===== src/rtl/jtpopeye_pkg.sv =====
// Shared types for the Popeye SDRAM arbiter: requester ids, FSM states and
// the default SDRAM placement of the OBJ ROM.
package jtpopeye_pkg;

    typedef enum logic [1:0] {
        ID_PROG,
        ID_OBJ,
        ID_MAIN
    } req_id_e;

    typedef enum logic [1:0] {
        ST_IDLE,
        ST_REQ,
        ST_WAIT
    } arb_state_e;

    localparam logic [21:0] OBJ_OFFSET_DEF = 22'h10_0000;

endpackage


===== src/rtl/jtpopeye_sdram_cache1.sv =====
// One-entry read cache: tag, data and valid bit with a combinational hit flag.
// Invalidation takes precedence over a load in the same clock.
module jtpopeye_sdram_cache1 #(
    parameter int AW = 13,
    parameter int DW = 32
) (
    input  logic          clk,
    input  logic          rst_n,
    input  logic          inv,
    input  logic          load,
    input  logic [AW-1:0] load_tag,
    input  logic [DW-1:0] load_data,
    input  logic [AW-1:0] addr,
    output logic [DW-1:0] data,
    output logic          hit
);

    logic          valid_q;
    logic [AW-1:0] tag_q;
    logic [DW-1:0] data_q;

    always_ff @(posedge clk or negedge rst_n) begin
        if (!rst_n) begin
            valid_q <= 1'b0;
            tag_q   <= '0;
            data_q  <= '0;
        end else begin
            if (load) begin
                valid_q <= 1'b1;
                tag_q   <= load_tag;
                data_q  <= load_data;
            end
            if (inv) valid_q <= 1'b0;
        end
    end

    assign hit  = valid_q && (tag_q == addr);
    assign data = data_q;

endmodule


===== src/rtl/jtpopeye_sdram_arb.sv =====
// Arbitrates the single SDRAM port between ROM download writes, OBJ line
// fetches and main CPU ROM reads, with a one-entry cache per reader.
module jtpopeye_sdram_arb
    import jtpopeye_pkg::*;
#(
    parameter int                  MAIN_AW    = 15,
    parameter int                  OBJ_AW     = 13,
    parameter int                  SDRAM_AW   = 22,
    parameter logic [SDRAM_AW-1:0] OBJ_OFFSET = SDRAM_AW'(OBJ_OFFSET_DEF),
    parameter int                  STARVE     = 3
) (
    input  logic                clk,
    input  logic                rst_n,
    input  logic                downloading,
    input  logic                prog_we,
    input  logic [SDRAM_AW-1:0] prog_addr,
    input  logic [15:0]         prog_data,
    input  logic                main_cs,
    input  logic [MAIN_AW-1:0]  main_addr,
    output logic [7:0]          main_dout,
    output logic                main_ok,
    input  logic                obj_cs,
    input  logic [OBJ_AW-1:0]   obj_addr,
    output logic [31:0]         obj_data,
    output logic                obj_ok,
    output logic [SDRAM_AW-1:0] sdram_addr,
    output logic                sdram_rd,
    output logic                sdram_wr,
    output logic [15:0]         sdram_din,
    input  logic                sdram_ack,
    input  logic                sdram_rdy,
    input  logic [31:0]         sdram_dout
);

    localparam int MTW = MAIN_AW - 2;
    localparam int SW  = (STARVE < 1) ? 1 : $clog2(STARVE + 1);
    localparam logic [SW-1:0] STARVE_MAX = SW'(STARVE);

    arb_state_e          state_q;
    req_id_e             id_q;
    logic [SDRAM_AW-1:0] addr_q;
    logic                rd_q, wr_q;
    logic [15:0]         din_q;
    logic [SW-1:0]       starve_q, starve_d;
    logic                prog_pend_q;
    logic [SDRAM_AW-1:0] prog_addr_q;
    logic [15:0]         prog_data_q;
    logic [MTW-1:0]      main_lat_q;
    logic [OBJ_AW-1:0]   obj_lat_q;

    logic                main_hit, obj_hit, main_miss, obj_miss;
    logic                go_main, go_obj, main_load, obj_load;
    logic [31:0]         main_word;
    logic [SDRAM_AW-1:0] main_req_addr, obj_req_addr;

    assign main_miss = main_cs && !main_hit;
    assign obj_miss  = obj_cs && !obj_hit;
    // A starved main request overtakes OBJ; otherwise OBJ goes first.
    assign go_main   = !downloading && main_miss && (starve_q == STARVE_MAX || !obj_miss);
    assign go_obj    = !downloading && obj_miss && !(main_miss && starve_q == STARVE_MAX);
    assign starve_d  = (starve_q == STARVE_MAX) ? starve_q : starve_q + SW'(1);

    assign main_req_addr = {{(SDRAM_AW-MAIN_AW+1){1'b0}}, main_addr[MAIN_AW-1:2], 1'b0};
    assign obj_req_addr  = OBJ_OFFSET + {{(SDRAM_AW-OBJ_AW-1){1'b0}}, obj_addr, 1'b0};

    assign main_load = (state_q == ST_WAIT) && sdram_rdy && (id_q == ID_MAIN);
    assign obj_load  = (state_q == ST_WAIT) && sdram_rdy && (id_q == ID_OBJ);

    always_ff @(posedge clk or negedge rst_n) begin
        if (!rst_n) begin
            state_q     <= ST_IDLE;
            id_q        <= ID_PROG;
            addr_q      <= '0;
            rd_q        <= 1'b0;
            wr_q        <= 1'b0;
            din_q       <= '0;
            starve_q    <= '0;
            prog_pend_q <= 1'b0;
            prog_addr_q <= '0;
            prog_data_q <= '0;
            main_lat_q  <= '0;
            obj_lat_q   <= '0;
        end else begin
            case (state_q)
                ST_IDLE: begin
                    if (prog_pend_q) begin
                        wr_q        <= 1'b1;
                        addr_q      <= prog_addr_q;
                        din_q       <= prog_data_q;
                        id_q        <= ID_PROG;
                        prog_pend_q <= 1'b0;
                        state_q     <= ST_REQ;
                    end else if (go_main) begin
                        rd_q       <= 1'b1;
                        addr_q     <= main_req_addr;
                        id_q       <= ID_MAIN;
                        main_lat_q <= main_addr[MAIN_AW-1:2];
                        starve_q   <= '0;
                        state_q    <= ST_REQ;
                    end else if (go_obj) begin
                        rd_q      <= 1'b1;
                        addr_q    <= obj_req_addr;
                        id_q      <= ID_OBJ;
                        obj_lat_q <= obj_addr;
                        starve_q  <= starve_d;
                        state_q   <= ST_REQ;
                    end
                end
                ST_REQ: begin
                    if (sdram_ack) begin
                        rd_q    <= 1'b0;
                        wr_q    <= 1'b0;
                        state_q <= wr_q ? ST_IDLE : ST_WAIT;
                    end
                end
                ST_WAIT: begin
                    if (sdram_rdy) state_q <= ST_IDLE;
                end
                default: state_q <= ST_IDLE;
            endcase
            // A fresh strobe overrides a pending one, including one served now.
            if (prog_we) begin
                prog_pend_q <= 1'b1;
                prog_addr_q <= prog_addr;
                prog_data_q <= prog_data;
            end
        end
    end

    jtpopeye_sdram_cache1 #(.AW(MTW), .DW(32)) u_main_cache (
        .clk       (clk),
        .rst_n     (rst_n),
        .inv       (downloading),
        .load      (main_load),
        .load_tag  (main_lat_q),
        .load_data (sdram_dout),
        .addr      (main_addr[MAIN_AW-1:2]),
        .data      (main_word),
        .hit       (main_hit)
    );

    jtpopeye_sdram_cache1 #(.AW(OBJ_AW), .DW(32)) u_obj_cache (
        .clk       (clk),
        .rst_n     (rst_n),
        .inv       (downloading),
        .load      (obj_load),
        .load_tag  (obj_lat_q),
        .load_data (sdram_dout),
        .addr      (obj_addr),
        .data      (obj_data),
        .hit       (obj_hit)
    );

    always_comb begin
        main_dout = main_word[7:0];
        case (main_addr[1:0])
            2'd1:    main_dout = main_word[15:8];
            2'd2:    main_dout = main_word[23:16];
            2'd3:    main_dout = main_word[31:24];
            default: main_dout = main_word[7:0];
        endcase
    end

    assign main_ok    = main_cs && main_hit;
    assign obj_ok     = obj_cs && obj_hit;
    assign sdram_addr = addr_q;
    assign sdram_rd   = rd_q;
    assign sdram_wr   = wr_q;
    assign sdram_din  = din_q;

endmodule


===== config.mk =====
export PLATFORM = ihp-sg13g2
export DESIGN_NAME = jtpopeye_sdram_arb
export DESIGN_NICKNAME = d
export VERILOG_FILES = /design/src/rtl/jtpopeye_pkg.sv /design/src/rtl/jtpopeye_sdram_cache1.sv /design/src/rtl/jtpopeye_sdram_arb.sv
export SDC_FILE = /design/constraint.sdc
export NUM_CORES = 1
export LEC_CHECK = 0
export ABC_CLOCK_PERIOD_IN_PS = 3500
export BUFFER_PORTS_ARGS = -buffer_cell sg13g2_buf_2
export CAP_MARGIN = 20
export CORE_MARGIN = 17
export CORE_UTILIZATION = 60
export CTS_BUF_LIST = sg13g2_buf_2 sg13g2_buf_4 sg13g2_buf_8
export CTS_CLUSTER_DIAMETER = 150
export DETAILED_ROUTE_END_ITERATION = 7
export HOLD_SLACK_MARGIN = 0.12
export PLACE_DENSITY_LB_ADDON = 0.12
export RECOVER_POWER = 25
export SYNTH_ARGS = -nofsm -noshare
export SYNTH_HDL_FRONTEND = slang
export SYNTH_SLANG_ARGS = --single-unit

===== constraint.sdc =====
create_clock -name clk -period 3.5 [get_ports clk]
set_input_delay 0.525 -clock clk [delete_from_list [all_inputs] [get_ports clk]]
set_output_delay 0.525 -clock clk [all_outputs]
set_load 0.02 [all_outputs]

==> results of run 1 <==
[metrics by stage]
stage / cells / hold WS [ns] / worst slack [ns] / cell area [um^2] / power (mW)
2_1_floorplan: 622 / 0.262 / 1.65 / 15600 / 5.14
6_report: 874 / 0.286 / 1.04 / 18300 / 6.92
3_3_place_gp: 840 / 0.271 / 0.953 / 17500 / 5.66
4_1_cts: 874 / 0.290 / 1.08 / 18300 / 6.94
5_1_grt: 874 / 0.302 / 0.916 / 18300 / 7.16
3_5_place_dp: 840 / 0.282 / 0.834 / 17500 / 5.71
[metal layers]
layer / part of all wire / track usage / up-vias / wire length (um)
Metal4: 0.0072 / 0 / 4 / 206
Metal1: - / - / 2847 / -
Metal5: 0.00028 / 0 / - / 8
Metal2: 0.54 / 0.245 / 2497 / 15400
Metal3: 0.46 / 0.159 / 57 / 13100
[critical path, cell delays in order]
cell	delay [ns]
buf_2	0.07
xor2_1	0.12
nor4_1	0.24
nand4_1	0.38
a221oi_1	0.23
buf_1	0.23
nand3_1	0.37
buf_1	0.27
mux2_1	0.18
[Yosys cell counts]
cell	n	area share
a21o_1	2	0.0016
a21oi_1	4	0.0023
a221oi_1	14	0.013
a22oi_1	1	0.00069
and2_1	4	0.0023
and4_1	1	0.00093
buf_1	21	0.0097
buf_2	9	0.0052
buf_4	2	0.0019
buf_8	1	0.0015
dfrbpq_1	203	0.64
inv_1	53	0.018
inv_2	1	0.00046
mux2_1	184	0.21
mux4_1	8	0.019
nand2_1	17	0.0079
nand2b_1	2	0.0012
nand3_1	3	0.0017
nand3b_1	1	0.00081
nand4_1	7	0.0049
nor2_1	14	0.0065
nor2b_1	1	0.00058
nor3_1	18	0.010
nor4_1	4	0.0028
o21ai_1	18	0.010
or2_1	2	0.0012
or4_1	1	0.00093
xnor2_1	14	0.013
xor2_1	12	0.011
[flip-flops by register name, summed over array words and instances, names as in the netlist]
name                  flops
obj_lat_q                13
sdram_wr                  1
sdram_addr               22
u_obj_cache.valid_q       1
u_main_cache.data        32
starve_q                  2
state_q                   2
id_q                      2
u_main_cache.tag_q       13
sdram_rd                  1
u_main_cache.valid_q      1
u_obj_cache.tag_q        13
prog_pend_q               1
sdram_din                16
prog_data_q              16
prog_addr_q              22
main_lat_q               13
u_obj_cache.data         32
[layout make-up]
class,instances,share of cell area
Inverter,54,0.0162
Multi-Input combinational cell,332,0.280
Sequential cell,203,0.543
Timing Repair Buffer,251,0.118
Clock buffer,33,0.0425
Clock inverter,1,0.000595
[logic make-up (layout without fill, tap and decap cells)]
group,count (synthesis),count (layout),share of synthesized area
AO/OA/AOI/OAI,39,39,0.0281
XOR/XNOR,26,26,0.0241
buffers and inverters,87,339,0.0372
flip-flops,203,203,0.636
multiplexers,192,192,0.233
AND/OR/NAND/NOR,75,75,0.0421
[report_power, final]
part	internal, mW	switching, mW
clock network	0.697	0.543
registers	4.07	0.256
logic	0.677	0.673
total	5.44	1.47
[final timing paths]
path                                             end  depth (start not counted)                 start  slack [ns]
worst max-delay path                   main_lat_q[5]                          9           obj_addr[9]        1.04
worst min-delay path                  sdram_addr[17]                          2       prog_addr_q[17]        0.29
min in group asynchronous             prog_addr_q[4]                          2                 rst_n        0.69
worst min register to register        sdram_addr[17]                          2       prog_addr_q[17]        0.29
max in group asynchronous       u_main_cache.data[1]                          5                 rst_n        1.93
worst max register to register         main_lat_q[5]                          8  u_obj_cache.tag_q[9]        1.19
==> results.sh, run 1 <==
export IMPL_critPathKind="primary input to register"
export IMPL_area_delta_synth_final_pct=17.0
export IMPL_status="completed"
export IMPL_drive_gt1_frac=0.253
export IMPL_top_level_ports=188
export IMPL_netlist_instances=622
export IMPL_peakVddDrop_mv=3.83
export IMPL_final_cell_mix="203 x dfrbpq_1, 186 x buf_2, 184 x mux2_1"
export IMPL_track_usage=0.0985
export IMPL_post_route_min_period_ns=2.46
export IMPL_max_clock_freq_mhz=406
export IMPL_required_ns=3.65
export IMPL_drt_iter0_markers=202
export IMPL_design_core_area_um2=25500
export IMPL_seq_area_frac_synth=0.636
export IMPL_slew_headroom=0.775
export IMPL_synth_area_um2=15600
export IMPL_rsz0062_at_grt="false"
export IMPL_h_tree_depth=2
export IMPL_drv_slew=0
export IMPL_power_density_nw_per_um2=378
export IMPL_initial_core_util=0.613
export IMPL_grt_pass1_wl_um=43900
export IMPL_wl_per_cell_um=32.8
export IMPL_setup_violations=0
export IMPL_cts_num_sinks=203
export IMPL_clock_latency_ns=0.27
export IMPL_critPathCaptureType="register"
export IMPL_hpwl_um=22900
export IMPL_cp_max_fo=8
export IMPL_n_tap_cell=0
export IMPL_std_cell_rows=42
export IMPL_seqCellArea_um2=9940
export IMPL_grt_max_degree=9
export IMPL_synth_cell_types=29
export IMPL_finalCritPeriodShare=0.704
export IMPL_drv_fanout=0
export IMPL_ant_nets=0
export IMPL_die_area_um2=38200
export IMPL_leakage_nw=581
export IMPL_cts_buffers=31
export IMPL_skew_ns=0.00920
export IMPL_synth_area_per_cell_um2=25.2
export IMPL_cts_root_buf="buf_8"
export IMPL_yosysWarnings=1
export IMPL_fillers=1073
export IMPL_grt_remaining_overflow=0
export IMPL_io_buffers=187
export IMPL_syn_nets=728
export IMPL_maxCapViolCount=0
export IMPL_die_y_um=195
export IMPL_drc=0
export IMPL_nets=979
export IMPL_die_w_um=195
export IMPL_cts_resized=0
export IMPL_grt_pass1_vias=6120
export IMPL_cts_path_max_buffers=3
export IMPL_final_util=0.717
export IMPL_multi_input_area_um2=5120
export IMPL_ys_ff_latch=203
export IMPL_cp_start_kind="primary input"
export IMPL_ctsHoldBuffers=0
export IMPL_hold_class="register to register"
export IMPL_first_pass_iters=4
export IMPL_final_common_cell="dfrbpq_1"
export IMPL_fin_setup_tns_ns=0
export IMPL_routed_wl_um=28700
export IMPL_diodes=0
export IMPL_vias_per_cell=6.18
export IMPL_cts_setup_buffers=0
export IMPL_finalHoldViolations=0
export IMPL_tritoncts="done"
export IMPL_gp_congestion=0.600
export IMPL_antenna_found_initial=0
export IMPL_timing_worst_slew_pin_value_ns=0.565
export IMPL_crit_arrival_ns=2.61
export IMPL_vias=5405
export IMPL_clkTransAtPathRegs_ns=0.03
Note: power is estimated with default switching activity, not from simulation.
==> run 2: changes to the inputs <==
- ABC_CLOCK_PERIOD_IN_PS: 3500 -> 2500
- CORE_UTILIZATION: 60 -> 56
- clock period: 3.5 -> 2.5 ns (I/O delays scaled with it)
==> run 2 against run 1 <==
Effect of this change:
- clock power is 41% higher
- die area increased by 5.9%
- combinational power rose by 41%
- final cell count rose by 0.69%
- register-to-register slack lost 0.60 ns
- worst hold slack gained 0.0031 ns
- critical path depth is 1 lower
- sequential power up 40%
- clock skew hardly changed
- core utilization is 3.8 points lower
- first-iteration DRC count grew 9.4%
==> results.sh, run 2 (synthesis results as in run 1) <==
export IMPL_hpwl_um=23200
export IMPL_max_stage_delay_ns=0.24
export IMPL_skew_ns=0.00933
export IMPL_cts_buffers=31
export IMPL_drive_gt1_frac=0.263
export IMPL_final_util=0.679
export IMPL_p_seq_frac=0.624
export IMPL_pre_cts_ws_ns=0.319
export IMPL_slowest_stage="nand4_1"
export IMPL_top_level_ports=188
export IMPL_power_density_nw_per_um2=527
export IMPL_nets=985
export IMPL_setup_ws_ns=0.595
export IMPL_die_y_um=201
export IMPL_p_int_mw=7.62
export IMPL_cp_start_kind="register"
export IMPL_cts_setup_buffers=0
export IMPL_final_common_cell="dfrbpq_1"
export IMPL_wl_metal4_um=284
export IMPL_design_core_area_um2=27100
export IMPL_n_tap_cell=0
export IMPL_routed_wl_um=28900
export IMPL_slew_headroom=0.771
export IMPL_grt_pass1_wl_um=43800
export IMPL_setup_violations=0
export IMPL_finalCritPeriodShare=0.762
export IMPL_metal2_length_um=14700
export IMPL_critPathCaptureType="register"
export IMPL_finalHoldViolations=0
export IMPL_std_cell_rows=43
export IMPL_comb_power_share=0.196
export IMPL_cts_resized=0
export IMPL_h_tree_depth=2
export IMPL_io_buffers=187
export IMPL_grt_pass1_vias=6192
export IMPL_first_pass_iters=4
export IMPL_status="completed"
export IMPL_tritoncts="done"
export IMPL_post_route_min_period_ns=1.91
export IMPL_drt_iter0_markers=221
export IMPL_swShare=0.214
export IMPL_path_cells="xor2_1, nor4_1, nand4_1, a221oi_1, buf_1, buf_2, mux2_1, a221oi_1"
export IMPL_crit_top_cell="a221oi_1"
export IMPL_gp_congestion=0.574
export IMPL_rr_endpoint="sdram_addr[6]"
export IMPL_critPathTopFamily="simple AND/OR/NAND/NOR gates"
export IMPL_grt_remaining_overflow=0
export IMPL_diodes=0
export IMPL_vias_per_cell=6.14
export IMPL_final_cell_mix="203 x dfrbpq_1, 193 x buf_2, 184 x mux2_1"
export IMPL_max_clock_freq_mhz=525
export IMPL_p_sw_mw=2.07
export IMPL_clock_latency_ns=0.26
export IMPL_drv_fanout=0
export IMPL_die_area_um2=40500
export IMPL_cts_path_max_buffers=3
export IMPL_track_usage=0.0943
export IMPL_clkTransAtPathRegs_ns=0.03
export IMPL_p_clk_frac=0.180
export IMPL_ant_nets=0
export IMPL_cp_max_fo=8
export IMPL_wl_per_cell_um=32.9
export IMPL_r2r_start="u_obj_cache.tag_q[3]"
export IMPL_rsz0062_at_grt="false"
export IMPL_cts_num_sinks=203
export IMPL_ctsHoldBuffers=0
export IMPL_cp_depth=8
export IMPL_vias=5402
export IMPL_timing_worst_slew_pin_value_ns=0.574
export IMPL_fillers=1197
export IMPL_die_w_um=201
export IMPL_crit_arrival_ns=2.03
export IMPL_fin_setup_tns_ns=0
export IMPL_drc=0
export IMPL_cts_root_buf="buf_8"
export IMPL_hold_class="register to register"
export IMPL_area_delta_synth_final_pct=17.6
export IMPL_crit_start="u_obj_cache.tag_q[3]"
export IMPL_power_mw=9.70
export IMPL_initial_core_util=0.578
export IMPL_r2r_slack_ns=0.59
export IMPL_hold_ws_ns=0.289
export IMPL_peakVddDrop_mv=6.08
export IMPL_antenna_found_initial=0
export IMPL_wl_metal3_um=14000
export IMPL_drv_slew=0
export IMPL_critPathCapture="sdram_addr[6]"
export IMPL_leakage_nw=672
export IMPL_worstRegToRegCells=8
export IMPL_path_buf_inv=2
export IMPL_maxCapViolCount=0
export IMPL_grt_max_degree=9
export IMPL_required_ns=2.62
export IMPL_critPathKind="register to register"
## run 2: cell types whose count changed in the layout (fill, tap and decap cells not counted), sizes merged
cell  previous run  this run
buf            284       290
## run 2: metal layers
layer   GRT usage  share of wire  vias to the layer above
Metal5          0        0.00014                        -
Metal4    0.00144         0.0098                        2
Metal3      0.165           0.48                       47
Metal2      0.216           0.51                     2495
Metal1          -              -                     2858
## run 2: worst register-to-register path: cells and delay by family (launching register included)
| family | cells | stage delay (ns) |
|---|---|---|
| compound gates | 2 | 0.38 |
| xor+xnor | 1 | 0.10 |
| buf+inv | 2 | 0.43 |
| flops | 1 | 0.19 |
| mux | 1 | 0.20 |
| simple gates | 2 | 0.47 |
## run 2: through the flow
stage               instance area (um^2)  std cells
floorplan                          15600        622
global placement                   17600        846
detailed placement                 17600        846
CTS                                18400        880
global route                       18400        880
finish                             18400        880
## run 2: power groups by stage
| stage | clock network, mW | logic [mW] | registers (mW) |
|---|---|---|---|
| detailed placement | 0 | 1.91 | 6.09 |
| CTS | 1.77 | 1.92 | 6.06 |
| global placement | 0 | 1.87 | 6.07 |
| global route | 1.88 | 2.05 | 6.12 |
| floorplan | 0 | 0.953 | 6.24 |
| finish | 1.75 | 1.90 | 6.05 |
## run 2: layout make-up
type | instances | area, um^2 | share of cell area
flip-flops and latches | 203 | 9940 | 0.541
multi-input cells | 332 | 5120 | 0.278
repair buffers | 257 | 2250 | 0.122
clock inverters | 1 | 10.9 | 0.000592
inverters | 54 | 296 | 0.0161
clock buffers | 33 | 778 | 0.0423
## run 2: how the worst min path moves through the flow
| stage | from | endpoint | slack [ns] | depth (start not counted) |
|---|---|---|---|---|
| after floorplan | prog_addr_q[0] | sdram_addr[0] | 0.26 | 2 |
| after global placement | prog_addr_q[17] | sdram_addr[17] | 0.27 | 2 |
| after detailed placement | prog_addr_q[16] | sdram_addr[16] | 0.28 | 2 |
| after CTS | downloading | u_main_cache.valid_q | 0.27 | 2 |
| after global routing | prog_addr[5] | prog_addr_q[5] | 0.27 | 2 |
| final | prog_addr_q[18] | sdram_addr[18] | 0.29 | 2 |
==> run 3: changes to the inputs <==
- ABC_CLOCK_PERIOD_IN_PS: 2500 -> 1980
- clock period: 2.5 -> 1.98 ns (I/O delays scaled with it)
==> run 3 against run 2 <==
Effect of this change:
- global-route usage rose by 0.056 points
- via count rose by 1.2%
- non-clock buffer count is 7 higher
- critical endpoint is now sdram_addr[10]
- first-iteration DRC count decreased by 6.8%
- combinational power up 28%
- critical path depth did not move
- sequential power increased by 26%
- highest routed layer is now Metal4
==> results.sh, run 3 (synthesis results as in run 1) <==
export IMPL_fin_setup_tns_ns=0
export IMPL_cts_setup_buffers=0
export IMPL_leakage_nw=668
export IMPL_die_area_um2=40500
export IMPL_r2r_start="u_obj_cache.tag_q[8]"
export IMPL_initial_core_util=0.578
export IMPL_clock_latency_ns=0.27
export IMPL_crit_start="u_obj_cache.tag_q[8]"
export IMPL_p_sw_mw=2.63
export IMPL_critPathCaptureType="register"
export IMPL_h_tree_depth=2
export IMPL_critPathKind="register to register"
export IMPL_grt_max_degree=9
export IMPL_finalHoldViolations=0
export IMPL_drv_fanout=0
export IMPL_maxCapViolCount=0
export IMPL_timing_worst_slew_pin_value_ns=0.542
export IMPL_io_buffers=187
export IMPL_p_seq_frac=0.622
export IMPL_setup_violations=0
export IMPL_tritoncts="done"
export IMPL_status="completed"
export IMPL_r2r_slack_ns=0.20
export IMPL_rsz0062_at_grt="false"
export IMPL_hold_class="primary input to register"
export IMPL_crit_arrival_ns=1.89
export IMPL_std_cell_rows=43
export IMPL_antenna_found_initial=0
export IMPL_cts_path_max_buffers=3
export IMPL_cts_root_buf="buf_8"
export IMPL_post_route_min_period_ns=1.78
export IMPL_vias_per_cell=6.16
export IMPL_slew_headroom=0.784
export IMPL_power_density_nw_per_um2=665
export IMPL_top_level_ports=188
export IMPL_cts_num_sinks=203
export IMPL_grt_pass1_vias=6256
export IMPL_drt_iter0_markers=206
export IMPL_ctsHoldBuffers=0
export IMPL_drc=0
export IMPL_max_clock_freq_mhz=563
export IMPL_cp_start_kind="register"
export IMPL_vias=5465
export IMPL_p_int_mw=9.65
export IMPL_routed_wl_um=29000
export IMPL_grt_remaining_overflow=0
export IMPL_diodes=0
export IMPL_required_ns=2.09
export IMPL_die_y_um=201
export IMPL_drive_gt1_frac=0.258
export IMPL_area_delta_synth_final_pct=18.1
export IMPL_skew_ns=0.00607
export IMPL_grt_pass1_wl_um=44300
export IMPL_drv_slew=0
export IMPL_nets=992
export IMPL_hold_path_depth=2
export IMPL_final_common_cell="dfrbpq_1"
export IMPL_comb_power_share=0.198
export IMPL_n_tap_cell=0
export IMPL_cp_max_fo=8
export IMPL_gp_congestion=0.559
export IMPL_wl_per_cell_um=32.7
export IMPL_dp_cells=853
export IMPL_ant_nets=0
export IMPL_clkTransAtPathRegs_ns=0.03
export IMPL_peakVddDrop_mv=6.64
export IMPL_finalCritPeriodShare=0.898
export IMPL_worstRegToRegCells=8
export IMPL_swShare=0.214
export IMPL_hp_start="downloading"
export IMPL_die_w_um=201
export IMPL_first_pass_iters=4
export IMPL_cts_resized=0
export IMPL_hpwl_um=23400
export IMPL_fin_cells=887
export IMPL_track_usage=0.0949
export IMPL_rr_endpoint="sdram_addr[10]"
export IMPL_final_cell_mix="203 x dfrbpq_1, 190 x buf_2, 184 x mux2_1"
export IMPL_design_core_area_um2=27100
export IMPL_hold_end="u_obj_cache.valid_q"
export IMPL_cts_buffers=31
export IMPL_p_clk_frac=0.180
## run 3: changes by cell type in the layout (fill, tap and decap cells not counted), sizes merged
| cell | previous run | this run |
|---|---|---|
| buf | 290 | 297 |
## run 3: critical path, cell delays in order, from the launching register on
cell	delay, ns
dfrbpq_1	0.19
xor2_1	0.10
nor4_1	0.19
nand4_1	0.23
a221oi_1	0.20
buf_2	0.18
buf_2	0.18
mux2_1	0.20
a221oi_1	0.16
## run 3: layout make-up
| type | instances | area, um^2 |
|---|---|---|
| Sequential cell | 203 | 9940 |
| Clock buffer | 33 | 778 |
| Fill cell | 1193 | 8600 |
| Inverter | 54 | 296 |
| Clock inverter | 1 | 10.9 |
| Timing Repair Buffer | 264 | 2330 |
| Multi-Input combinational cell | 332 | 5120 |
## run 3: per-layer routing
layer   global-route usage  wire length, um
Metal2               0.221            14900
Metal3               0.163            13800
Metal4             0.00144              255
Metal5                   0                0
## run 3: power by group through the flow
stage	clock [mW]	combinational, mW	sequential [mW]
finish	2.21	2.44	7.64
global route	2.37	2.63	7.74
CTS	2.23	2.46	7.65
detailed placement	0	2.45	7.70
global placement	0	2.41	7.67
floorplan	0	1.20	7.88
## run 3: per-stage QoR
step                area [um^2]  setup WS (ns)  hold slack, ns  utilization  power, mW
global route              18500          0.102           0.187        0.682       12.7
finish                    18500          0.203           0.198        0.682       12.3
floorplan                 15600          0.358           0.262            -       9.08
global placement          17700          0.101           0.273        0.654       10.1
CTS                       18500          0.217           0.185        0.683       12.3
detailed placement        17700         0.0294           0.283        0.654       10.1
## run 3: worst max path at each step
| stage | endpoint | depth (start not counted) |
|---|---|---|
| global route | sdram_addr[4] | 8 |
| global placement | sdram_addr[5] | 9 |
| detailed placement | sdram_addr[10] | 9 |
| floorplan | sdram_addr[10] | 9 |
| finish | sdram_addr[10] | 8 |
| CTS | sdram_addr[10] | 8 |
